This run uses the ASAP7 PDK with modified .lib files. The gates' delay, capacitance and power values were changed, so the results differ from those of the original ASAP7. The other PDK files (.lef, .gds, wire RC) are unchanged.

### config.mk
export PLATFORM = asap7
export DESIGN_NAME = counter_cmd_sequencer_flat
export DESIGN_NICKNAME = d
export VERILOG_FILES = /design/src/rtl/counter_cmd_sequencer_if.sv /design/src/rtl/counter_cmd_sequencer.sv /design/src/flat_wrapper.sv
export SDC_FILE = /design/constraint.sdc
export NUM_CORES = 1
export LEC_CHECK = 0
export ABC_AREA = 1
export ABC_CLOCK_PERIOD_IN_PS = 434
export BUFFER_PORTS_ARGS = -buffer_cell BUFx2_ASAP7_75t_R
export CORE_MARGIN = 2
export CORE_UTILIZATION = 60
export CORNER = TC
export CTS_CLUSTER_SIZE = 28
export DETAILED_ROUTE_END_ITERATION = 10
export PLACE_DENSITY = 0.79
export SETUP_SLACK_MARGIN = 10.0
export SYNTH_ARGS = -nofsm -noshare
export SYNTH_HDL_FRONTEND = slang
export SYNTH_SLANG_ARGS = --single-unit
export TC_NLDM_LIB_FILES = /design/modified/asap7sc7p5t_AO_RVT_TT_nldm_211120.lib /design/modified/asap7sc7p5t_INVBUF_RVT_TT_nldm_220122.lib /design/modified/asap7sc7p5t_OA_RVT_TT_nldm_211120.lib /design/modified/asap7sc7p5t_SIMPLE_RVT_TT_nldm_211120.lib /design/modified/asap7sc7p5t_SEQ_RVT_TT_nldm_220123.lib
### constraint.sdc
# times in ps, capacitances in fF
create_clock -name clk -period 434 [get_ports clk]
set_input_delay 0 -clock clk [delete_from_list [all_inputs] [get_ports clk]]
set_output_delay 0 -clock clk [all_outputs]
set_load 1 [all_outputs]
### src/rtl/counter_cmd_sequencer_if.sv
// counter_cmd_sequencer_if: valid/ready command channel into the counter command sequencer.
//   cmd_valid : command present (master -> slave)
//   cmd_ready : slave can accept a command (slave -> master)
//   cmd_op    : 00 LOAD, 01 UP, 10 DOWN, 11 HOLD
//   cmd_arg   : LOAD value (low DW bits) or repeat count (low AW bits)
interface counter_cmd_sequencer_if #(
    parameter int DW = 8,
    parameter int AW = 8
) ();
    localparam int WA = (DW > AW) ? DW : AW;
    logic          cmd_valid;
    logic          cmd_ready;
    logic [1:0]    cmd_op;
    logic [WA-1:0] cmd_arg;
    modport master (output cmd_valid, cmd_op, cmd_arg, input cmd_ready);
    modport slave  (input cmd_valid, cmd_op, cmd_arg, output cmd_ready);
endinterface

### src/rtl/counter_cmd_sequencer.sv
// counter_cmd_sequencer: queues LOAD/UP/DOWN/HOLD commands and plays them onto an up/down/load counter, checking its output.
//   clk, rst_n  : clock, synchronous active-low reset
//   cmd         : command channel (slave side), cmd_ready = FIFO not full
//   ld_en, en, updwn, datain : registered counter control pins
//   dataout_fb  : counter output fed back for checking
//   busy        : executing or commands pending
//   done        : high during the last control cycle of each command
//   err_clr     : clears err / err_cnt (wins over a same-cycle mismatch)
//   err, err_cnt: sticky mismatch flag and saturating mismatch count
module counter_cmd_sequencer #(
    parameter int DW    = 8,
    parameter int AW    = 8,
    parameter int DEPTH = 4
) (
    input  logic                   clk,
    input  logic                   rst_n,
    counter_cmd_sequencer_if.slave cmd,
    output logic                   ld_en,
    output logic                   en,
    output logic                   updwn,
    output logic [DW-1:0]          datain,
    input  logic [DW-1:0]          dataout_fb,
    output logic                   busy,
    output logic                   done,
    input  logic                   err_clr,
    output logic                   err,
    output logic [7:0]             err_cnt
);
    localparam int WA = (DW > AW) ? DW : AW;
    localparam int PW = $clog2(DEPTH);
    localparam logic [1:0] OP_LOAD = 2'b00;
    localparam logic [1:0] OP_UP   = 2'b01;
    localparam logic [1:0] OP_DOWN = 2'b10;

    typedef enum logic {IDLE, EXEC} state_t;

    state_t        state;
    logic [1:0]    op_q  [DEPTH];
    logic [WA-1:0] arg_q [DEPTH];
    logic [PW-1:0] wr_ptr, rd_ptr;
    logic [PW:0]   cnt;
    logic [AW-1:0] rem;
    logic [DW-1:0] exp_val;
    logic          armed;

    logic          full, empty, push, pop, last;
    logic [1:0]    head_op;
    logic [WA-1:0] head_arg;
    logic          h_load, h_zero;
    logic [AW-1:0] h_rem;

    assign full     = cnt == (PW+1)'(DEPTH);
    assign empty    = cnt == '0;
    assign push     = cmd.cmd_valid && !full;
    assign last     = state == EXEC && rem == AW'(1);
    // Pop from IDLE, or on the last cycle of a command so the next one starts without a bubble.
    assign pop      = !empty && (state == IDLE || last);
    assign head_op  = op_q[rd_ptr];
    assign head_arg = arg_q[rd_ptr];
    assign h_load   = head_op == OP_LOAD;
    // A zero repeat count still occupies one cycle, with every control low.
    assign h_zero   = !h_load && head_arg[AW-1:0] == '0;
    assign h_rem    = (h_load || h_zero) ? AW'(1) : head_arg[AW-1:0];

    assign cmd.cmd_ready = !full;
    assign busy          = state == EXEC || !empty;

    always_ff @(posedge clk) begin
        if (!rst_n) begin
            wr_ptr <= '0;
            rd_ptr <= '0;
            cnt    <= '0;
        end else begin
            if (push) begin
                op_q[wr_ptr]  <= cmd.cmd_op;
                arg_q[wr_ptr] <= cmd.cmd_arg;
                wr_ptr        <= wr_ptr + 1'b1;
            end
            if (pop) rd_ptr <= rd_ptr + 1'b1;
            cnt <= cnt + (PW+1)'(push) - (PW+1)'(pop);
        end
    end

    always_ff @(posedge clk) begin
        if (!rst_n) begin
            state  <= IDLE;
            rem    <= '0;
            ld_en  <= 1'b0;
            en     <= 1'b0;
            updwn  <= 1'b0;
            datain <= '0;
            done   <= 1'b0;
        end else if (pop) begin
            state <= EXEC;
            rem   <= h_rem;
            ld_en <= h_load;
            en    <= !h_zero && (head_op == OP_UP || head_op == OP_DOWN);
            updwn <= !h_zero && head_op == OP_DOWN;
            done  <= h_rem == AW'(1);
            if (h_load) datain <= head_arg[DW-1:0];
        end else if (last) begin
            state <= IDLE;
            ld_en <= 1'b0;
            en    <= 1'b0;
            updwn <= 1'b0;
            done  <= 1'b0;
        end else if (state == EXEC) begin
            rem  <= rem - 1'b1;
            done <= rem == AW'(2);
        end
    end

    // Shadow counter tracks what the real counter does with the controls presented this cycle.
    always_ff @(posedge clk) begin
        if (!rst_n) begin
            exp_val <= '0;
            armed   <= 1'b0;
            err     <= 1'b0;
            err_cnt <= '0;
        end else begin
            if (ld_en) begin
                exp_val <= datain;
                armed   <= 1'b1;
            end else if (en) begin
                exp_val <= updwn ? exp_val - 1'b1 : exp_val + 1'b1;
            end
            if (err_clr) begin
                err     <= 1'b0;
                err_cnt <= '0;
            end else if (armed && dataout_fb != exp_val) begin
                err     <= 1'b1;
                err_cnt <= err_cnt + 8'(err_cnt != 8'hFF);
            end
        end
    end
endmodule

### src/flat_wrapper.sv
// flat-port wrapper written by rule: the top's interface ports become plain ports
module counter_cmd_sequencer_flat 
#(
    parameter int DW    = 8,
    parameter int AW    = 8,
    parameter int DEPTH = 4
)
  (clk, rst_n, ld_en, en, updwn, datain, dataout_fb, busy, done, err_clr, err, err_cnt, cmd_cmd_valid, cmd_cmd_op, cmd_cmd_arg, cmd_cmd_ready);
  counter_cmd_sequencer_if #(.DW(DW), .AW(AW)) cmd_i ();
  input  logic clk;
  input  logic rst_n;
  output logic ld_en;
  output logic en;
  output logic updwn;
  output logic [DW-1:0] datain;
  input  logic [DW-1:0] dataout_fb;
  output logic busy;
  output logic done;
  input  logic err_clr;
  output logic err;
  output logic [7:0] err_cnt;
  input wire logic [$bits(cmd_i.cmd_valid)-1:0] cmd_cmd_valid;
  input wire logic [$bits(cmd_i.cmd_op)-1:0] cmd_cmd_op;
  input wire logic [$bits(cmd_i.cmd_arg)-1:0] cmd_cmd_arg;
  output wire logic [$bits(cmd_i.cmd_ready)-1:0] cmd_cmd_ready;
  assign cmd_i.cmd_valid = cmd_cmd_valid;
  assign cmd_i.cmd_op = cmd_cmd_op;
  assign cmd_i.cmd_arg = cmd_cmd_arg;
  assign cmd_cmd_ready = cmd_i.cmd_ready;
  counter_cmd_sequencer #(.DW(DW), .AW(AW), .DEPTH(DEPTH)) u_core (.clk(clk), .rst_n(rst_n), .cmd(cmd_i), .ld_en(ld_en), .en(en), .updwn(updwn), .datain(datain), .dataout_fb(dataout_fb), .busy(busy), .done(done), .err_clr(err_clr), .err(err), .err_cnt(err_cnt));
endmodule
### asap7_excerpts/config.mk
# Some lines of asap7/config.mk
# The design's config.mk overrides what is set with ?=.
export DONT_USE_CELLS          = *x1p*_ASAP7* *xp*_ASAP7*
export DONT_USE_CELLS          += SDF* ICG*
export IO_PLACER_H             ?= M4
export IO_PLACER_V             ?= M5
export MIN_ROUTING_LAYER       ?= M2
export MIN_CLK_ROUTING_LAYER   ?= M4
export MAX_ROUTING_LAYER       ?= M7
### asap7_excerpts/tech.lef
# Some lines of asap7/lef/asap7_tech_1x_201209.lef
LAYER M2
  TYPE ROUTING ;
  DIRECTION HORIZONTAL ;
  WIDTH 0.018 ;
  PITCH 0.045 0.036 ;
END M2
LAYER M3
  TYPE ROUTING ;
  DIRECTION VERTICAL ;
  PITCH 0.036 ;
  WIDTH 0.018 ;
END M3
LAYER M4
  TYPE ROUTING ;
  DIRECTION HORIZONTAL ;
  PITCH 0.048 ;
  WIDTH 0.024 ;
END M4
LAYER M5
  TYPE ROUTING ;
  DIRECTION VERTICAL ;
  PITCH 0.048 ;
  WIDTH 0.024 ;
END M5
LAYER M6
  TYPE ROUTING ;
  DIRECTION HORIZONTAL ;
  PITCH 0.064 ;
  WIDTH 0.032 ;
END M6
LAYER M7
  TYPE ROUTING ;
  DIRECTION VERTICAL ;
  PITCH 0.064 ;
  WIDTH 0.032 ;
  TYPE ROUTING ;
  DIRECTION VERTICAL ;
END M7
# Some lines of asap7/lef/asap7sc7p5t_28_R_1x_220121a.lef
SITE asap7sc7p5t
  CLASS CORE ;
  SIZE 0.054 BY 0.270 ;
END asap7sc7p5t
### asap7_excerpts/setRC.tcl
# Some lines of asap7/setRC.tcl
# kohm/um and fF/um, for estimates until the routed wires are extracted.
set_layer_rc -layer M2 -resistance 4.62311E-02 -capacitance 1.84542E-01
set_layer_rc -layer M3 -resistance 3.63251E-02 -capacitance 1.53955E-01
set_layer_rc -layer M4 -resistance 2.03083E-02 -capacitance 1.89434E-01
set_layer_rc -layer M5 -resistance 1.93005E-02 -capacitance 1.71593E-01
set_layer_rc -layer M6 -resistance 1.18619E-02 -capacitance 1.76146E-01
set_layer_rc -layer M7 -resistance 1.25311E-02 -capacitance 1.47030E-01
set_wire_rc -signal -resistance 3.23151E-02 -capacitance 1.73323E-01
set_wire_rc -clock -resistance 5.13971E-02 -capacitance 1.44549E-01
### asap7_excerpts/modified/cells.lib
/* Modified .lib (not the original ASAP7 values) */
/* An excerpt, not the whole library; the values are the modified ones that the flow read. It holds,
   for a selection of cell families, the type with the most total area after synthesis of run 1. It
   also covers part of the worst setup path after synthesis of run 1. Delay tables are given for
   some arcs of that path, cut to the rows and columns near its slews and loads. Of an arc's
   conditions, only those that set its delay on the path are kept. Further tables are examples, with
   their first few index points only. Units and nominal conditions, the same in each file, are given
   once. Other cells, attributes and tables are omitted. */
/* /design/modified/asap7sc7p5t_AO_RVT_TT_nldm_211120.lib (modified) */
library (asap7sc7p5t_AO_RVT_TT_nldm_211120) {
  delay_model : table_lookup;
  capacitive_load_unit (1,ff);
  leakage_power_unit : "1pW";
  time_unit : "1ps";
  voltage_unit : "1V";
  nom_voltage : 0.7;
  lu_table_template (delay_template_7x7_x1) {
    variable_1 : input_net_transition;
    variable_2 : total_output_net_capacitance;
  }
  cell (AO21x1_ASAP7_75t_R) {
    area : 0.08748;
    pin (Y) {
      direction : output;
      function : "(A1 * A2) + (B)";
      timing () {
        related_pin : "A1";
        timing_sense : positive_unate;
        timing_type : combinational;
        cell_fall (delay_template_7x7_x1) {
          index_1 ("20, 40, 80");
          index_2 ("0.72, 1.44");
          values ( \
            "34.4425, 38.7147", \
            "42.1866, 46.6043", \
            "52.7698, 57.3746" \
          );
        }
      }
    }
    pin (A1) {
      direction : input;
      capacitance : 0.478181;
      rise_capacitance : 0.478181;
      fall_capacitance : 0.470832;
    }
    pin (A2) {
      direction : input;
      capacitance : 0.490217;
      rise_capacitance : 0.490217;
      fall_capacitance : 0.489865;
    }
    pin (B) {
      direction : input;
      capacitance : 0.490834;
      rise_capacitance : 0.485479;
      fall_capacitance : 0.490834;
    }
  }
  cell (AOI21x1_ASAP7_75t_R) {
    area : 0.11664;
    leakage_power () {
      value : 90.1409;
    }
    pin (Y) {
      direction : output;
      function : "(!A1 * !B) + (!A2 * !B)";
      timing () {
        related_pin : "B";
        timing_sense : negative_unate;
        timing_type : combinational;
        when : "(A1 * !A2)";
        cell_rise (delay_template_7x7_x1) {
          index_1 ("10, 20, 40");
          index_2 ("0.36, 0.72");
          values ( \
            "14.5296, 16.5733", \
            "18.4387, 20.9816", \
            "23.741, 27.0297" \
          );
        }
      }
    }
    pin (A1) {
      direction : input;
      capacitance : 0.956767;
      rise_capacitance : 0.944994;
      fall_capacitance : 0.956767;
    }
    pin (A2) {
      direction : input;
      capacitance : 0.828429;
      rise_capacitance : 0.828429;
      fall_capacitance : 0.82772;
    }
    pin (B) {
      direction : input;
      capacitance : 0.975558;
      rise_capacitance : 0.975558;
      fall_capacitance : 0.973864;
    }
  }
}
/* /design/modified/asap7sc7p5t_INVBUF_RVT_TT_nldm_220122.lib (modified) */
library (asap7sc7p5t_INVBUF_RVT_TT_nldm_211120) {
  lu_table_template (delay_template_7x7_x1) {
    variable_1 : input_net_transition;
    variable_2 : total_output_net_capacitance;
  }
  cell (BUFx3_ASAP7_75t_R) {
    area : 0.08748;
    pin (Y) {
      direction : output;
      function : "A";
      timing () {
        related_pin : "A";
        timing_sense : positive_unate;
        timing_type : combinational;
        cell_fall (delay_template_7x7_x1) {
          index_1 ("10, 20");
          index_2 ("5.76, 11.52");
          values ( \
            "32.5936, 41.5349", \
            "37.4836, 46.198" \
          );
        }
      }
    }
    pin (A) {
      direction : input;
      capacitance : 0.62959;
      rise_capacitance : 0.62959;
      fall_capacitance : 0.629566;
    }
  }
  cell (BUFx6f_ASAP7_75t_R) {
    area : 0.1458;
    leakage_power () {
      value : 147.338;
    }
    pin (Y) {
      direction : output;
      function : "A";
    }
    pin (A) {
      direction : input;
      capacitance : 1.20287;
      rise_capacitance : 1.20169;
      fall_capacitance : 1.20287;
    }
  }
  cell (INVx1_ASAP7_75t_R) {
    area : 0.04374;
    leakage_power () {
      value : 29.6721;
    }
    pin (Y) {
      direction : output;
      function : "!A";
    }
    pin (A) {
      direction : input;
      capacitance : 0.632327;
      rise_capacitance : 0.632327;
      fall_capacitance : 0.63204;
    }
  }
  cell (INVx2_ASAP7_75t_R) {
    area : 0.05832;
    pin (Y) {
      direction : output;
      function : "!A";
      timing () {
        related_pin : "A";
        timing_sense : negative_unate;
        timing_type : combinational;
        cell_fall (delay_template_7x7_x1) {
          index_1 ("20, 40, 80");
          index_2 ("1.44, 2.88");
          values ( \
            "12.7615, 17.2599", \
            "16.7577, 22.9754", \
            "21.8644, 30.4651" \
          );
        }
      }
    }
    pin (A) {
      direction : input;
      capacitance : 1.21667;
      rise_capacitance : 1.21667;
      fall_capacitance : 1.21544;
    }
  }
}
/* /design/modified/asap7sc7p5t_OA_RVT_TT_nldm_211120.lib (modified) */
library (asap7sc7p5t_OA_RVT_TT_nldm_211120) {
  lu_table_template (delay_template_7x7_x1) {
    variable_1 : input_net_transition;
    variable_2 : total_output_net_capacitance;
  }
  cell (OAI21x1_ASAP7_75t_R) {
    area : 0.11664;
    leakage_power () {
      value : 95.2578;
    }
    pin (Y) {
      direction : output;
      function : "(!A1 * !A2) + (!B)";
      timing () {
        related_pin : "A1";
        timing_sense : negative_unate;
        timing_type : combinational;
        cell_rise (delay_template_7x7_x1) {
          index_1 ("5, 10");
          index_2 ("0.72, 1.44, 2.88");
          values ( \
            "15.3941, 19.6403, 28.0674", \
            "17.6544, 21.9432, 30.4236" \
          );
        }
      }
    }
    pin (A1) {
      direction : input;
      capacitance : 0.967788;
      rise_capacitance : 0.967788;
      fall_capacitance : 0.954434;
    }
    pin (A2) {
      direction : input;
      capacitance : 0.828672;
      rise_capacitance : 0.828672;
      fall_capacitance : 0.828607;
    }
    pin (B) {
      direction : input;
      capacitance : 1.0881;
      rise_capacitance : 1.08624;
      fall_capacitance : 1.0881;
    }
  }
}
/* /design/modified/asap7sc7p5t_SIMPLE_RVT_TT_nldm_211120.lib (modified) */
library (asap7sc7p5t_SIMPLE_RVT_TT_nldm_211120) {
  lu_table_template (delay_template_7x7_x1) {
    variable_1 : input_net_transition;
    variable_2 : total_output_net_capacitance;
  }
  power_lut_template (power_template_7x7_x1) {
    variable_1 : input_transition_time;
    variable_2 : total_output_net_capacitance;
  }
  cell (AND3x1_ASAP7_75t_R) {
    area : 0.08748;
    leakage_power () {
      value : 50.38;
    }
    pin (Y) {
      direction : output;
      function : "(A * B * C)";
      timing () {
        related_pin : "A";
        timing_sense : positive_unate;
        timing_type : combinational;
        cell_rise (delay_template_7x7_x1) {
          index_1 ("5, 10");
          index_2 ("0.72, 1.44");
          values ( \
            "31.5406, 36.9873", \
            "33.4066, 38.9213" \
          );
        }
      }
    }
    pin (A) {
      direction : input;
      capacitance : 0.631038;
      rise_capacitance : 0.630339;
      fall_capacitance : 0.631038;
    }
    pin (B) {
      direction : input;
      capacitance : 0.591726;
      rise_capacitance : 0.591726;
      fall_capacitance : 0.578978;
    }
    pin (C) {
      direction : input;
      capacitance : 0.59095;
      rise_capacitance : 0.59095;
      fall_capacitance : 0.577026;
    }
  }
  cell (FAx1_ASAP7_75t_R) {
    area : 0.20412;
    leakage_power () {
      value : 133.679;
    }
    pin (CON) {
      direction : output;
      function : "(!A * !B) + (!A * !CI) + (!B * !CI)";
      timing () {
        related_pin : "A";
        timing_sense : negative_unate;
        timing_type : combinational;
        cell_rise (delay_template_7x7_x1) {
          index_1 ("5, 10, 20");
          index_2 ("0.72, 1.44, 2.88");
          values ( \
            "23.7037, 30.6571, 44.4879", \
            "25.6782, 32.698, 46.5118", \
            "29.2112, 36.2222, 50.091" \
          );
        }
      }
    }
    pin (SN) {
      direction : output;
      function : "(A * B * !CI) + (A * !B * CI) + (!A * B * CI) + (!A * !B * !CI)";
    }
    pin (A) {
      direction : input;
      capacitance : 1.88177;
      rise_capacitance : 1.87799;
      fall_capacitance : 1.88177;
    }
    pin (B) {
      direction : input;
      capacitance : 2.05661;
      rise_capacitance : 2.05574;
      fall_capacitance : 2.05661;
    }
    pin (CI) {
      direction : input;
      capacitance : 1.53929;
      rise_capacitance : 1.53707;
      fall_capacitance : 1.53929;
    }
  }
  cell (NAND2x1_ASAP7_75t_R) {
    area : 0.08748;
    leakage_power () {
      value : 58.3907;
    }
    pin (Y) {
      direction : output;
      function : "(!A) + (!B)";
      timing () {
        related_pin : "B";
        timing_sense : negative_unate;
        timing_type : combinational;
        cell_rise (delay_template_7x7_x1) {
          index_1 ("5, 10, 20, 40, 80");
          index_2 ("0.72, 1.44");
          values ( \
            "7.49291, 10.2195", \
            "9.04418, 11.7201", \
            "11.8445, 14.9341", \
            "15.8206, 20.0359", \
            "21.4959, 27.3199" \
          );
        }
      }
      internal_power () {
        related_pin : "B";
        rise_power (power_template_7x7_x1) {
          index_1 ("5, 10, 20");
          index_2 ("0.72, 1.44, 2.88");
          values ( \
            "0.164811, 0.171367, 0.176677", \
            "0.158327, 0.163464, 0.169405", \
            "0.151913, 0.155821, 0.161741" \
          );
        }
      }
    }
    pin (A) {
      direction : input;
      capacitance : 0.940674;
      rise_capacitance : 0.940674;
      fall_capacitance : 0.906272;
    }
    pin (B) {
      direction : input;
      capacitance : 0.940814;
      rise_capacitance : 0.939401;
      fall_capacitance : 0.940814;
    }
  }
  cell (NOR2x1_ASAP7_75t_R) {
    area : 0.08748;
    leakage_power () {
      value : 35.287;
    }
    pin (Y) {
      direction : output;
      function : "(!A * !B)";
      timing () {
        related_pin : "B";
        timing_sense : negative_unate;
        timing_type : combinational;
        cell_fall (delay_template_7x7_x1) {
          index_1 ("20, 40, 80");
          index_2 ("0.72, 1.44, 2.88");
          values ( \
            "10.3971, 13.2023, 17.6816", \
            "13.5977, 17.4212, 23.3218", \
            "17.9677, 23.1048, 31.2429" \
          );
        }
      }
      internal_power () {
        related_pin : "B";
        rise_power (power_template_7x7_x1) {
          index_1 ("5, 10, 20");
          index_2 ("0.72, 1.44");
          values ( \
            "0.139129, 0.141856", \
            "0.134718, 0.138914", \
            "0.13169, 0.133926" \
          );
        }
      }
    }
    pin (A) {
      direction : input;
      capacitance : 1.05143;
      rise_capacitance : 1.01193;
      fall_capacitance : 1.05143;
    }
    pin (B) {
      direction : input;
      capacitance : 1.06804;
      rise_capacitance : 1.06804;
      fall_capacitance : 1.06545;
    }
  }
  cell (OR3x1_ASAP7_75t_R) {
    area : 0.08748;
    leakage_power () {
      value : 73.102;
    }
    pin (Y) {
      direction : output;
      function : "(A) + (B) + (C)";
      timing () {
        related_pin : "A";
        timing_sense : positive_unate;
        timing_type : combinational;
        cell_rise (delay_template_7x7_x1) {
          index_1 ("5, 10");
          index_2 ("0.72, 1.44, 2.88");
          values ( \
            "18.6266, 22.911, 31.053", \
            "20.9726, 25.2489, 33.4037" \
          );
        }
      }
    }
    pin (A) {
      direction : input;
      capacitance : 0.615169;
      rise_capacitance : 0.615169;
      fall_capacitance : 0.612988;
    }
    pin (B) {
      direction : input;
      capacitance : 0.575184;
      rise_capacitance : 0.563413;
      fall_capacitance : 0.575184;
    }
    pin (C) {
      direction : input;
      capacitance : 0.575482;
      rise_capacitance : 0.562612;
      fall_capacitance : 0.575482;
    }
  }
  cell (XOR2x2_ASAP7_75t_R) {
    area : 0.16038;
    leakage_power () {
      value : 129.219;
    }
    pin (Y) {
      direction : output;
      function : "(A * !B) + (!A * B)";
      timing () {
        related_pin : "A";
        timing_sense : positive_unate;
        timing_type : combinational;
        when : "!B";
        cell_rise (delay_template_7x7_x1) {
          index_1 ("5, 10");
          index_2 ("1.44, 2.88, 5.76");
          values ( \
            "34.492, 40.3417, 50.3671", \
            "36.2983, 42.1439, 52.1692" \
          );
        }
      }
    }
    pin (A) {
      direction : input;
      capacitance : 0.810337;
      rise_capacitance : 0.738449;
      fall_capacitance : 0.810337;
    }
    pin (B) {
      direction : input;
      capacitance : 0.855387;
      rise_capacitance : 0.855387;
      fall_capacitance : 0.848617;
    }
  }
}
/* /design/modified/asap7sc7p5t_SEQ_RVT_TT_nldm_220123.lib (modified) */
library (asap7sc7p5t_SEQ_RVT_TT_nldm_220123) {
  lu_table_template (delay_template_7x7) {
    variable_1 : input_net_transition;
    variable_2 : total_output_net_capacitance;
  }
  power_lut_template (passive_power_template_7x1) {
    variable_1 : input_transition_time;
  }
  cell (DFFHQNx1_ASAP7_75t_R) {
    area : 0.2916;
    leakage_power () {
      value : 147.032;
    }
    pin (QN) {
      direction : output;
      function : "IQN";
      timing () {
        related_pin : "CLK";
        timing_sense : non_unate;
        timing_type : rising_edge;
        cell_rise (delay_template_7x7) {
          index_1 ("5, 10, 20");
          index_2 ("2.88, 5.76");
          values ( \
            "97.3027, 118.994", \
            "100.127, 121.816", \
            "105.439, 127.129" \
          );
        }
      }
    }
    pin (CLK) {
      direction : input;
      capacitance : 0.531704;
      rise_capacitance : 0.531403;
      fall_capacitance : 0.531704;
      internal_power () {
        when : "(!D * !QN)";
        fall_power (passive_power_template_7x1) {
          index_1 ("5, 10, 20");
          values ( \
            "0.350041, 0.347947, 0.344349" \
          );
        }
      }
    }
    pin (D) {
      direction : input;
      capacitance : 0.625881;
      rise_capacitance : 0.625881;
      fall_capacitance : 0.622391;
    }
    ff (IQN,IQNN) {
      clocked_on : "CLK";
      next_state : "!D";
    }
  }
}
Results with the modified .lib:
The excerpt's cells in the synthesized netlist of run 1
{"cell_type": "DFFHQNx1", "n": 88, "total_area_um2": 25.661}
{"cell_type": "NAND2x1", "n": 116, "total_area_um2": 10.148}
{"cell_type": "NOR2x1", "n": 79, "total_area_um2": 6.911}
{"cell_type": "AOI21x1", "n": 56, "total_area_um2": 6.532}
{"cell_type": "INVx1", "n": 82, "total_area_um2": 3.587}
{"cell_type": "OAI21x1", "n": 30, "total_area_um2": 3.499}
{"cell_type": "AO21x1", "n": 24, "total_area_um2": 2.100}
{"cell_type": "XOR2x2", "n": 10, "total_area_um2": 1.604}
{"cell_type": "BUFx6f", "n": 5, "total_area_um2": 0.729}
{"cell_type": "AND3x1", "n": 8, "total_area_um2": 0.700}
{"cell_type": "OR3x1", "n": 7, "total_area_um2": 0.612}
{"cell_type": "BUFx3", "n": 4, "total_area_um2": 0.350}
{"cell_type": "INVx2", "n": 6, "total_area_um2": 0.350}
{"cell_type": "FAx1", "n": 1, "total_area_um2": 0.204}
{"cell_type": "other types (17)", "n": 95, "total_area_um2": 12.028}
{"cell_type": "all cells", "n": 611, "total_area_um2": 75.014}

Cell delays on the worst setup path before layout of run 1
No wires, ideal clock.
{"block": "synth_launch", "kind": "flip-flop to flip-flop", "launch_clock_arrival_ps": 0.0}
{"cell_type": "DFFHQNx1", "pins": "CLK->QN", "edge_in_out": "rise->rise", "input_slew_ps": 0.0, "fanout": 4, "load_fF": 3.49, "cell_delay_ps": 99.1}
{"cell_type": "INVx2", "pins": "A->Y", "edge_in_out": "rise->fall", "input_slew_ps": 68.7, "fanout": 3, "load_fF": 2.77, "cell_delay_ps": 27.8}
{"cell_type": "NAND2x1", "pins": "B->Y", "edge_in_out": "fall->rise", "input_slew_ps": 31.5, "fanout": 1, "load_fF": 1.07, "cell_delay_ps": 15.9}
{"cell_type": "NOR2x1", "pins": "B->Y", "edge_in_out": "rise->fall", "input_slew_ps": 27.5, "fanout": 1, "load_fF": 0.94, "cell_delay_ps": 12.6}
{"cell_type": "NAND2x1", "pins": "B->Y", "edge_in_out": "fall->rise", "input_slew_ps": 16.7, "fanout": 2, "load_fF": 1.42, "cell_delay_ps": 13.8}
{"cell_type": "NAND2x1", "pins": "B->Y", "edge_in_out": "rise->fall", "input_slew_ps": 18.2, "fanout": 6, "load_fF": 4.33, "cell_delay_ps": 19.0}
{"cell_type": "INVx1", "pins": "A->Y", "edge_in_out": "fall->rise", "input_slew_ps": 29.0, "fanout": 4, "load_fF": 2.51, "cell_delay_ps": 30.1}
{"cell_type": "NOR2x1", "pins": "B->Y", "edge_in_out": "rise->fall", "input_slew_ps": 37.9, "fanout": 3, "load_fF": 1.75, "cell_delay_ps": 18.2}
{"cell_type": "BUFx3", "pins": "A->Y", "edge_in_out": "fall->fall", "input_slew_ps": 19.9, "fanout": 10, "load_fF": 6.18, "cell_delay_ps": 38.1}
{"cell_type": "AO21x1", "pins": "A1->Y", "edge_in_out": "fall->fall", "input_slew_ps": 24.8, "fanout": 1, "load_fF": 0.97, "cell_delay_ps": 37.8}
{"cell_type": "AOI21x1", "pins": "B->Y", "edge_in_out": "fall->rise", "input_slew_ps": 18.2, "fanout": 1, "load_fF": 0.63, "cell_delay_ps": 19.5}
{"block": "synth_capture", "t_arrival_ps": 331.8, "required_time_ps": 399.6, "setup_slack_ps": 67.7}

Results with the modified .lib:
==> results of run 1 <==
==> cell type report <==
type | count | share of cell area [%]
Tap cell | 80 | 2.71
Inverter | 92 | 4.99
Clock buffer | 12 | 1.42
Multi-Input combinational cell | 411 | 49.9
Timing Repair Buffer | 126 | 11.0
Clock inverter | 3 | 0.271
Sequential cell | 88 | 29.8
==> cells in the final DEF, fill, tap and decap left out <==
cell and instances:
OR3x1 7, OAI22x1 3, AND2x4 1, BUFx2 109, INVx2 6, OR2x2 2
NAND3x1 16, OAI21x1 30, BUFx4f 2, INVx1 82, AO21x1 24, BUFx3 18
NOR2x1 79, INVx4 4, NOR2x2 1, OA21x2 21, NAND2x1 116, NOR3x1 8
INVx5 1, AND2x2 6, AOI21x1 56, AOI22x1 7, DFFHQNx1 86, NAND2x2 5
OA22x2 2, DFFHQNx2 2, INVx3 2, XNOR2x2 6, AND3x1 8, FAx1 1
AO22x1 2, XOR2x2 10, BUFx4 9
==> worst paths after layout <==
check                                         to  slack, ps                          from
setup / recovery     u_core.op_q[0][0]$_DFFE_PP_         25      u_core.cnt[0]$_SDFF_PN0_
hold / removal    u_core.err_cnt[0]$_SDFFE_PP0P_          7                 dataout_fb[3]
setup reg to reg     u_core.op_q[0][0]$_DFFE_PP_         25      u_core.cnt[0]$_SDFF_PN0_
hold reg to reg     u_core.arg_q[3][6]$_DFFE_PP_         84  u_core.arg_q[3][6]$_DFFE_PP_
==> cell families after synthesis <==
group / Yosys count / synth area share [%]
flip-flops: 88 / 34.2
AO/OA/AOI/OAI: 145 / 21.7
buffers and inverters: 112 / 8.47
XOR/XNOR: 16 / 3.42
AND/OR/NAND/NOR: 249 / 31.9
adder cells (fa/ha/maj): 1 / 0.272
==> per-layer routing <==
layer  global-route usage [%]  up-vias  share of wire [%]
M1                          -     2153                  -
M4                       2.06       36                7.3
M5                       2.39        2                2.8
M7                          0        -                  0
M3                       15.9      211                 51
M2                       15.5     2784                 39
M6                          0        0              0.074
==> worst reg2reg max path, delay by kind of cell (launching register included) <==
family | cells | stage delay (ps)
AOI/OAI and AO/OA | 1 | 38
buffers and inverters | 3 | 105
DFF | 1 | 117
and+or+nand+nor | 5 | 137
==> power breakdown <==
part           internal, mW  switching, mW
sequential            0.244         0.0631
clock                0.0354         0.0866
combinational         0.203          0.406
total                 0.482          0.555
==> registers in the layout (all words and copies together), names as in the netlist, 2 cells and up, named ones only <==
signal	cells
u_core.rem	8
u_core.cnt	3
u_core.err_cnt	8
u_core.arg_q	32
u_core.rd_ptr	2
u_core.exp_val	8
u_core.datain	8
u_core.op_q	8
u_core.wr_ptr	2
==> stage by stage <==
stage,instances,total power [mW]
2_1_floorplan,611,0.825
3_3_place_gp,733,0.902
4_1_cts,812,1.04
3_5_place_dp,733,0.913
6_report,812,1.04
5_1_grt,812,1.09
==> what timing repair did <==
| item | in CTS | in global routing |
|---|---|---|
| hold endpoints to repair | 61 | 0 |
| hold buffers | 64 | 0 |
| setup endpoints to repair | 0 | 1 |
| gates resized for setup | 0 | 1 |
==> results.cfg, run 1 <==
[die]
core_um2 = 120
fp.dieArea_um2 = 230
io-pin-count = 45
rows = 40
start_util_pct = 62.4
die_h_um = 15.2
fp.dieW_um = 15.2

[route]
totalWireLength_um = 1360
num_vias = 5186
wl_m4_um = 99
dr.pass1.iters = 4
dr_wl_m3_um = 685
drtAntennaViolNets = 0
wl_m2_um = 530
wl_per_cell_um = 1.67
post-route-drc-count = 0
avgViaCountPerCell = 6.39
drt_iter0_drc = 66

[synthesis]
ys_seq_elements = 88
synth_cell_types = 31
async_flop_share_pct = 0
yosys.area.top_type = DFFHQNx1
yosysMostFrequentCell = NAND2x1
ys_seq_area_share_pct = 34.2
synth_top_area_share_pct = 34.2
syn_nets = 634
synthCells = 611
synth.avg_cell_area_um2 = 0.123
synth.area.top_cells = DFFHQNx1 34%, NAND2x1 14%, NOR2x1 9.2%
synth_commonest_cells = 116 x NAND2x1, 88 x DFFHQNx1, 82 x INVx1
netlist_area_um2 = 75.0
synth-warning-count = 1
synth_flop_cell = DFFHQNx1

[final_layout]
design_area_um2 = 86.2
layout-drive-gt1-share_pct = 28.3
post-route-util_pct = 71.8
area_growth_pct = 14.9
multiInputGateArea_um2 = 43.0
nNetsFinal = 751
diodes = 0
fillers = 614
regArea_um2 = 25.7

[critical_path]
cpLargestDelayFamily = simple AND/OR/NAND/NOR gates
cp.depth = 9
path_common_cell = NAND2x2
cp_max_fo = 20
cp_data_arrival_time_ps = 488
critical_path_required_ps = 514
cpMaxStageDelayCell = DFFHQNx1
path_buf_inv = 3
cp_slowest_stage_delay_ps = 117
worstSetupStartpointType = flip-flop
cp_cell_sequence = NAND2x2, INVx2, NAND2x2, AND2x4, NAND2x1, OR3x1, BUFx3, OAI21x1, BUFx2
r2r_cells = 9
path_class = reg2reg
critPathCaptureType = flip-flop

[min_path]
whs_path_depth = 9
hold_path_class = in2reg

[clock_network]
htreeDepth = 3
clkLatencyLatePin_ps = 91
cts.sinks = 88
clockBufferDepth = 2
cts_made_buffers = 9
path_clk_slew_ps = 37
cts_setup_buffers = 0
cts_tree = built
cts-root-buf = BUFx4

[sta]
rsz0062_at_grt = no
setup-tns-final_ps = 0
slew-limit-headroom_pct = 59.7
finalCritPeriodShare_pct = 94.2
finalWorstSetupSlack_ps = 25.2
drv_slew = 0
hold_ws_ps = 6.75
worst_pin_slew_ps = 129
fin_skew_ps = 6.36
fin_crit_ps = 409
fmax_mhz = 2450
final_hold_viol_count = 0
finalSetupViolCount = 0

[placed_design]
gp_congestion = 0.559
pre_cts_ws_ps = 32.1
place_area_um2 = 80.1
hpwl_um = 1020
place.port_buffers = 44

[global_routing]
grt.total_usage_pct = 7.42
grt_pass1_vias = 5030
grt_first_pass_wirelength_um = 2270
grt_max_degree = 21
grt_overflow = 0

[power]
leakagePower_nw = 41.1
peakVddDrop_v = 0.00555
power.density_nw_per_um2 = 12000

[run_status]
outcome = finished clean

[run]
drv_cap = 0
(Power assumes the default switching activity.)
==> run 2: changes to the inputs <==
- CAP_MARGIN: default -> 15
- MAX_ROUTING_LAYER: default -> M5
Results with the modified .lib:
==> run 2 against run 1 <==
Flip-flop and latch count unchanged. Combinational power about the same. Maximum frequency up 0.40%. Sequential power about the same. Die area unchanged. Critical path type unchanged. Largest cell class unchanged.
==> results.cfg, run 2 (same netlist as run 1, synthesis figures left out) <==
[critical_path]
cp_max_fo = 20
r2r_start = u_core.cnt[0]$_SDFF_PN0_
critPathCaptureType = flip-flop
cp_slowest_stage_delay_ps = 118
path_common_cell = NAND2x2
critical_path_required_ps = 501
cp_cell_sequence = NAND2x2, INVx2, NAND2x2, AND2x4, NAND2x2, OR3x1, BUFx3, NOR2x1, BUFx2, AOI21x1
path_class = reg2reg
cpMaxStageDelayCell = DFFHQNx1
cp_data_arrival_time_ps = 474
cp-startpoint = u_core.cnt[0]$_SDFF_PN0_
worstSetupStartpointType = flip-flop

[clock_network]
htreeDepth = 3
cts.sinks = 88
cts_made_buffers = 9
cts_tree = built
cts-root-buf = BUFx4
path_clk_slew_ps = 36
clockBufferDepth = 2
cts_setup_buffers = 0
clkLatencyLatePin_ps = 91

[sta]
finalSetupViolCount = 0
fin_skew_ps = 5.76
slew-limit-headroom_pct = 60.2
worst_pin_slew_ps = 127
final_hold_viol_count = 0
drv_slew = 0
setup-tns-final_ps = 0
fmax_mhz = 2460
finalCritPeriodShare_pct = 93.8
fin_crit_ps = 407
rsz0062_at_grt = no

[final_layout]
nNetsFinal = 751
largest_register = u_core.arg_q
fin_cells = 812
layout-drive-gt1-share_pct = 28.3
largest_reg_flops = 32
diodes = 0
final_common_cell = NAND2x1
area_growth_pct = 14.8
post-route-util_pct = 71.7
layout_common_cells = 116 x NAND2x1, 113 x BUFx2, 86 x DFFHQNx1, 82 x INVx1, 79 x NOR2x1

[placed_design]
place_inst = 733
gp_congestion = 0.622
place.port_buffers = 44
hpwl_um = 1000

[global_routing]
grt_overflow = 0
grt_first_pass_wirelength_um = 2230
grt_max_degree = 21
grt.total_usage_pct = 9.50
grt_pass1_vias = 4968

[power]
clock_power_share_pct = 11.2
p_switching_uw = 549
power.density_nw_per_um2 = 12000
power_frac_comb_pct = 59.0
peakVddDrop_v = 0.00516
leakagePower_nw = 41.0
p_int_uw = 481
p_seq_share_pct = 29.7
swShare_pct = 53.3

[route]
drtAntennaViolNets = 0
wl_per_cell_um = 1.65
totalWireLength_um = 1340
dr.pass1.iters = 2
avgViaCountPerCell = 6.31
num_vias = 5120
post-route-drc-count = 0
drt_iter0_drc = 54

[die]
start_util_pct = 62.4
fp.dieArea_um2 = 230
io-pin-count = 45
die_h_um = 15.2
rows = 40
fp.dieW_um = 15.2
core_um2 = 120

[min_path]
hold_path_class = in2reg
hold_start = dataout_fb[4]

[run_status]
outcome = finished clean

[run]
drv_cap = 0
[run 2: cell types whose count changed in the layout (fill, tap and decap cells not counted), sizes merged]
cell	previous run	this run
BUF	138	140
INV	95	93
[run 2: worst max-delay path, delay by kind of cell (launching register included)]
kind	cells	cell delay [ps]
AND/OR/NAND/NOR	6	128
flip-flops	1	118
buffers and inverters	3	106
AO/OA/AOI/OAI	1	17
[run 2: timing repair]
| item | in CTS | in global routing |
|---|---|---|
| hold buffers | 63 | 1 |
| hold endpoints to repair | 61 | 1 |
| gates resized for setup | 0 | 1 |
| setup endpoints to repair | 0 | 1 |
[run 2: per-layer routing]
layer	wire length (um)	track usage (%)
M7	0	-
M6	0	-
M5	29	2.16
M4	83	1.82
M3	678	15.7
M2	548	15.5
[run 2: final timing paths]
path | slack, ps | depth (start not counted) | to
hold reg to reg | 85 | 1 | u_core.arg_q[3][6]$_DFFE_PP_
hold / removal | 2 | 7 | u_core.err$_SDFFE_PP0P_
setup / recovery | 27 | 10 | u_core.arg_q[3][6]$_DFFE_PP_
setup reg to reg | 27 | 10 | u_core.arg_q[3][6]$_DFFE_PP_
[run 2: power by group through the flow]
stage               clock [mW]  sequential, mW  combinational [mW]
finish                   0.116           0.306               0.608
CTS                      0.117           0.306               0.609
detailed placement           0           0.314               0.597
global placement             0           0.313               0.589
floorplan                    0           0.305               0.519
global route             0.125           0.312               0.643
[run 2: per-stage QoR]
step           cell area, um2  power (mW)  setup WS, ps  hold slack (ps)
3_5_place_dp             80.1       0.910          32.8             33.2
5_1_grt                  86.1        1.08          15.1            0.355
3_3_place_gp             80.1       0.902          37.8             32.2
2_1_floorplan            75.0       0.825          67.7             2.54
4_1_cts                  86.0        1.03          25.3            0.309
6_report                 86.1        1.03          26.8             1.70
[run 2: layout make-up]
type	count	area, um2
multi-input cells	411	43.0
fillers	621	34.0
flip-flops and latches	88	25.7
repair buffers	126	9.45
inverters	92	4.30
well taps	80	2.33
clock buffers	14	1.28
clock inverters	1	0.0729
==> run 3: changes to the inputs <==
- ABC_AREA: 1 -> default
- PLACE_DENSITY: 0.79 -> 0.8
Results with the modified .lib:
==> run 3 against run 2 <==
Clock power fell by 8%. Core utilization rose by 3.8 points. Non-clock buffer count rose by 32. Flip-flop and latch count did not move. Power fell by 17%. Critical path depth fell by 4. Largest power group unchanged. Maximum frequency fell by 10%. The flow now finishes with violations (setup timing). Critical endpoint is now u_core.en$_SDFFE_PN0P_. Sequential share of layout area rose by 1.8 points. Critical path type unchanged. Synthesized cell count fell by 13%.
==> results.cfg, run 3 <==
[die]
rows = 38
fp.dieArea_um2 = 212
die_h_um = 14.6
fp.dieW_um = 14.6
start_util_pct = 62.4
io-pin-count = 45
core_um2 = 107

[final_layout]
largest_register = u_core.arg_q
largest_reg_flops = 32
layout_common_cells = 109 x BUFx2, 86 x DFFHQNx1, 60 x INVx1, 59 x NOR2x1, 56 x AO21x1
layout-drive-gt1-share_pct = 45.1
nNetsFinal = 689
final_common_cell = BUFx2
diodes = 0
design_area_um2 = 81.2
area_growth_pct = 21.1

[sta]
slew-limit-headroom_pct = 60.9
finalCritPeriodShare_pct = 104
finalWorstSetupSlack_ps = -18.8
fin_crit_ps = 453
fmax_mhz = 2210
rsz0062_at_grt = yes
worst_pin_slew_ps = 125
final_hold_viol_count = 0
fin_skew_ps = 8.19
drv_slew = 0
finalSetupViolCount = 22

[clock_network]
cts_tree = built
cts_made_buffers = 9
cts.sinks = 88
path_clk_slew_ps = 57
clockBufferDepth = 2
htreeDepth = 3
cts-root-buf = BUFx2
clkLatencyLatePin_ps = 93

[critical_path]
path_class = reg2reg
path_buf_inv = 1
r2r_end = u_core.en$_SDFFE_PN0P_
worstSetupStartpointType = flip-flop
r2r_cells = 6
cpLargestDelayFamily = compound AO/OA/AOI/OAI gates
cp_slowest_stage_delay_ps = 129
cp_data_arrival_time_ps = 552
cpMaxStageDelayCell = DFFHQNx2
reg2reg_slack_ps = -19
critical_path_required_ps = 534
critPathCaptureType = flip-flop
cp_cell_sequence = BUFx12f, OA211x2, OR4x1, OR4x1, OA211x2, OA21x2
cp_max_fo = 30

[global_routing]
grt.total_usage_pct = 9.69
grt_overflow = 0
grt_max_degree = 31
grt_first_pass_wirelength_um = 2160
grt_pass1_vias = 4708

[synthesis]
synth-warning-count = 1
synth_top_area_share_pct = 38.3
synth_cell_types = 36
syn_nets = 557
synth_flop_cell = DFFHQNx1
synthCells = 534
ys_seq_area_share_pct = 38.3
synth.avg_cell_area_um2 = 0.126
async_flop_share_pct = 0
synth.area.top_cells = DFFHQNx1 38%, NOR2x1 7.8%, AO21x1 7.4%
yosys.area.top_type = DFFHQNx1
yosysMostFrequentCell = DFFHQNx1
ys_seq_elements = 88
netlist_area_um2 = 67.0
synth_commonest_cells = 88 x DFFHQNx1, 64 x INVx1, 60 x NOR2x1

[route]
drt_iter0_drc = 103
num_vias = 4954
avgViaCountPerCell = 6.64
post-route-drc-count = 0
drtAntennaViolNets = 0
totalWireLength_um = 1300
wl_per_cell_um = 1.75
dr.pass1.iters = 4

[placed_design]
gp_congestion = 0.650
place.port_buffers = 44
place_area_um2 = 73.5
hpwl_um = 915
pre_cts_ws_ps = -9.96

[power]
peakVddDrop_v = 0.00388
total_power_uw = 851
leakagePower_nw = 42.2
power.density_nw_per_um2 = 10500

[min_path]
hold_path_class = in2reg
hold_start = rst_n
hold_end = u_core.cnt[1]$_SDFF_PN0_
whs_path_depth = 5

[run_status]
violations = setup timing
outcome = complete, but fails checks

[run]
drv_cap = 0
[run 3: changes by cell type after synthesis, moves of 15 or more]
| cell | before | now |
|---|---|---|
| BUFx2 | 7 | 26 |
| NAND2x1 | 116 | 35 |
| NOR2x1 | 79 | 60 |
| NAND3x1 | 16 | 1 |
| INVx1 | 82 | 64 |
| OAI21x1 | 30 | 6 |
| AOI21x1 | 56 | 3 |
| OA211x2 | 0 | 33 |
| AND2x2 | 6 | 21 |
| AO21x1 | 24 | 57 |
[run 3: power by group]
| part | internal, mW | total, mW | leakage, nW | switching (mW) |
|---|---|---|---|---|
| Clock | 0.0259 | 0.107 | 0.417 | 0.0806 |
| Sequential | 0.223 | 0.282 | 12.7 | 0.0581 |
| Combinational | 0.220 | 0.463 | 29.0 | 0.243 |
[run 3: tightest hold or removal path: cells and delay by family]
kind | cells | cell delay (ps)
buffers and inverters | 3 | 83
AND/OR/NAND/NOR | 1 | 35
AO/OA/AOI/OAI | 1 | 26
[run 3: metrics by stage]
stage                     TNS [ps]  instances  util (%)  hold WS [ps]
after floorplan               -561        534         -         -5.51
after global placement       -6.11        661      68.4          22.5
after detailed placement     -47.2        661      68.4          23.1
after CTS                     -113        736      74.5          14.5
after global routing          -447        746      75.5          10.3
final                         -171        746      75.5          15.9
[run 3: per-layer routing]
layer	vias to the layer above	routed length, um	global-route usage (%)	share of wire [%]
M7	-	0	-	0
M6	0	0	-	0
M5	0	32	1.61	2.5
M4	34	104	2.22	8.0
M3	231	665	15.8	51
M2	2651	500	16.3	38
M1	2038	-	-	-
[run 3: layout make-up]
class / instances / area [um2]
Sequential cell: 88 / 25.7
Tap cell: 76 / 2.22
Multi-Input combinational cell: 345 / 35.8
Timing Repair Buffer: 158 / 13.4
Clock buffer: 15 / 1.18
Inverter: 64 / 2.89
Fill cell: 527 / 26.3
[run 3: timing repair]
| action | CTS | global route |
|---|---|---|
| setup buffers | 7 | 10 |
| gates cloned | 1 | 0 |
| gates resized for setup | 21 | 6 |
| endpoints found under the setup margin | 32 | 56 |
| hold buffers | 52 | 0 |
| pin swaps | 21 | 20 |
| endpoints found under the hold margin | 62 | 0 |
[run 3: cells by family (layout without fill, tap and decap cells)]
logic type | after synthesis | after routing | share of synthesized area (%)
AOI/OAI and AO/OA | 129 | 130 | 20.1
xor gates and xnor gates | 25 | 25 | 5.98
adders and majority gates | 1 | 1 | 0.304
buffers and inverters | 102 | 237 | 9.31
DFF | 88 | 88 | 38.3
and+or+nand+nor | 189 | 189 | 26.0
[run 3: worst max path at each step]
stage                                          start                    endpoint  slack (ps)  cells past startpoint
after floorplan           u_core.rem[4]$_SDFFE_PN0P_  u_core.rem[5]$_SDFFE_PN0P_         -47                      8
after global placement                     flip-flop      u_core.en$_SDFFE_PN0P_          -6                      6
after detailed placement                   flip-flop      u_core.en$_SDFFE_PN0P_         -10                      6
after CTS                                  flip-flop      u_core.en$_SDFFE_PN0P_         -17                      6
after global routing                       flip-flop      u_core.en$_SDFFE_PN0P_         -29                      6
final                                      flip-flop      u_core.en$_SDFFE_PN0P_         -19                      6
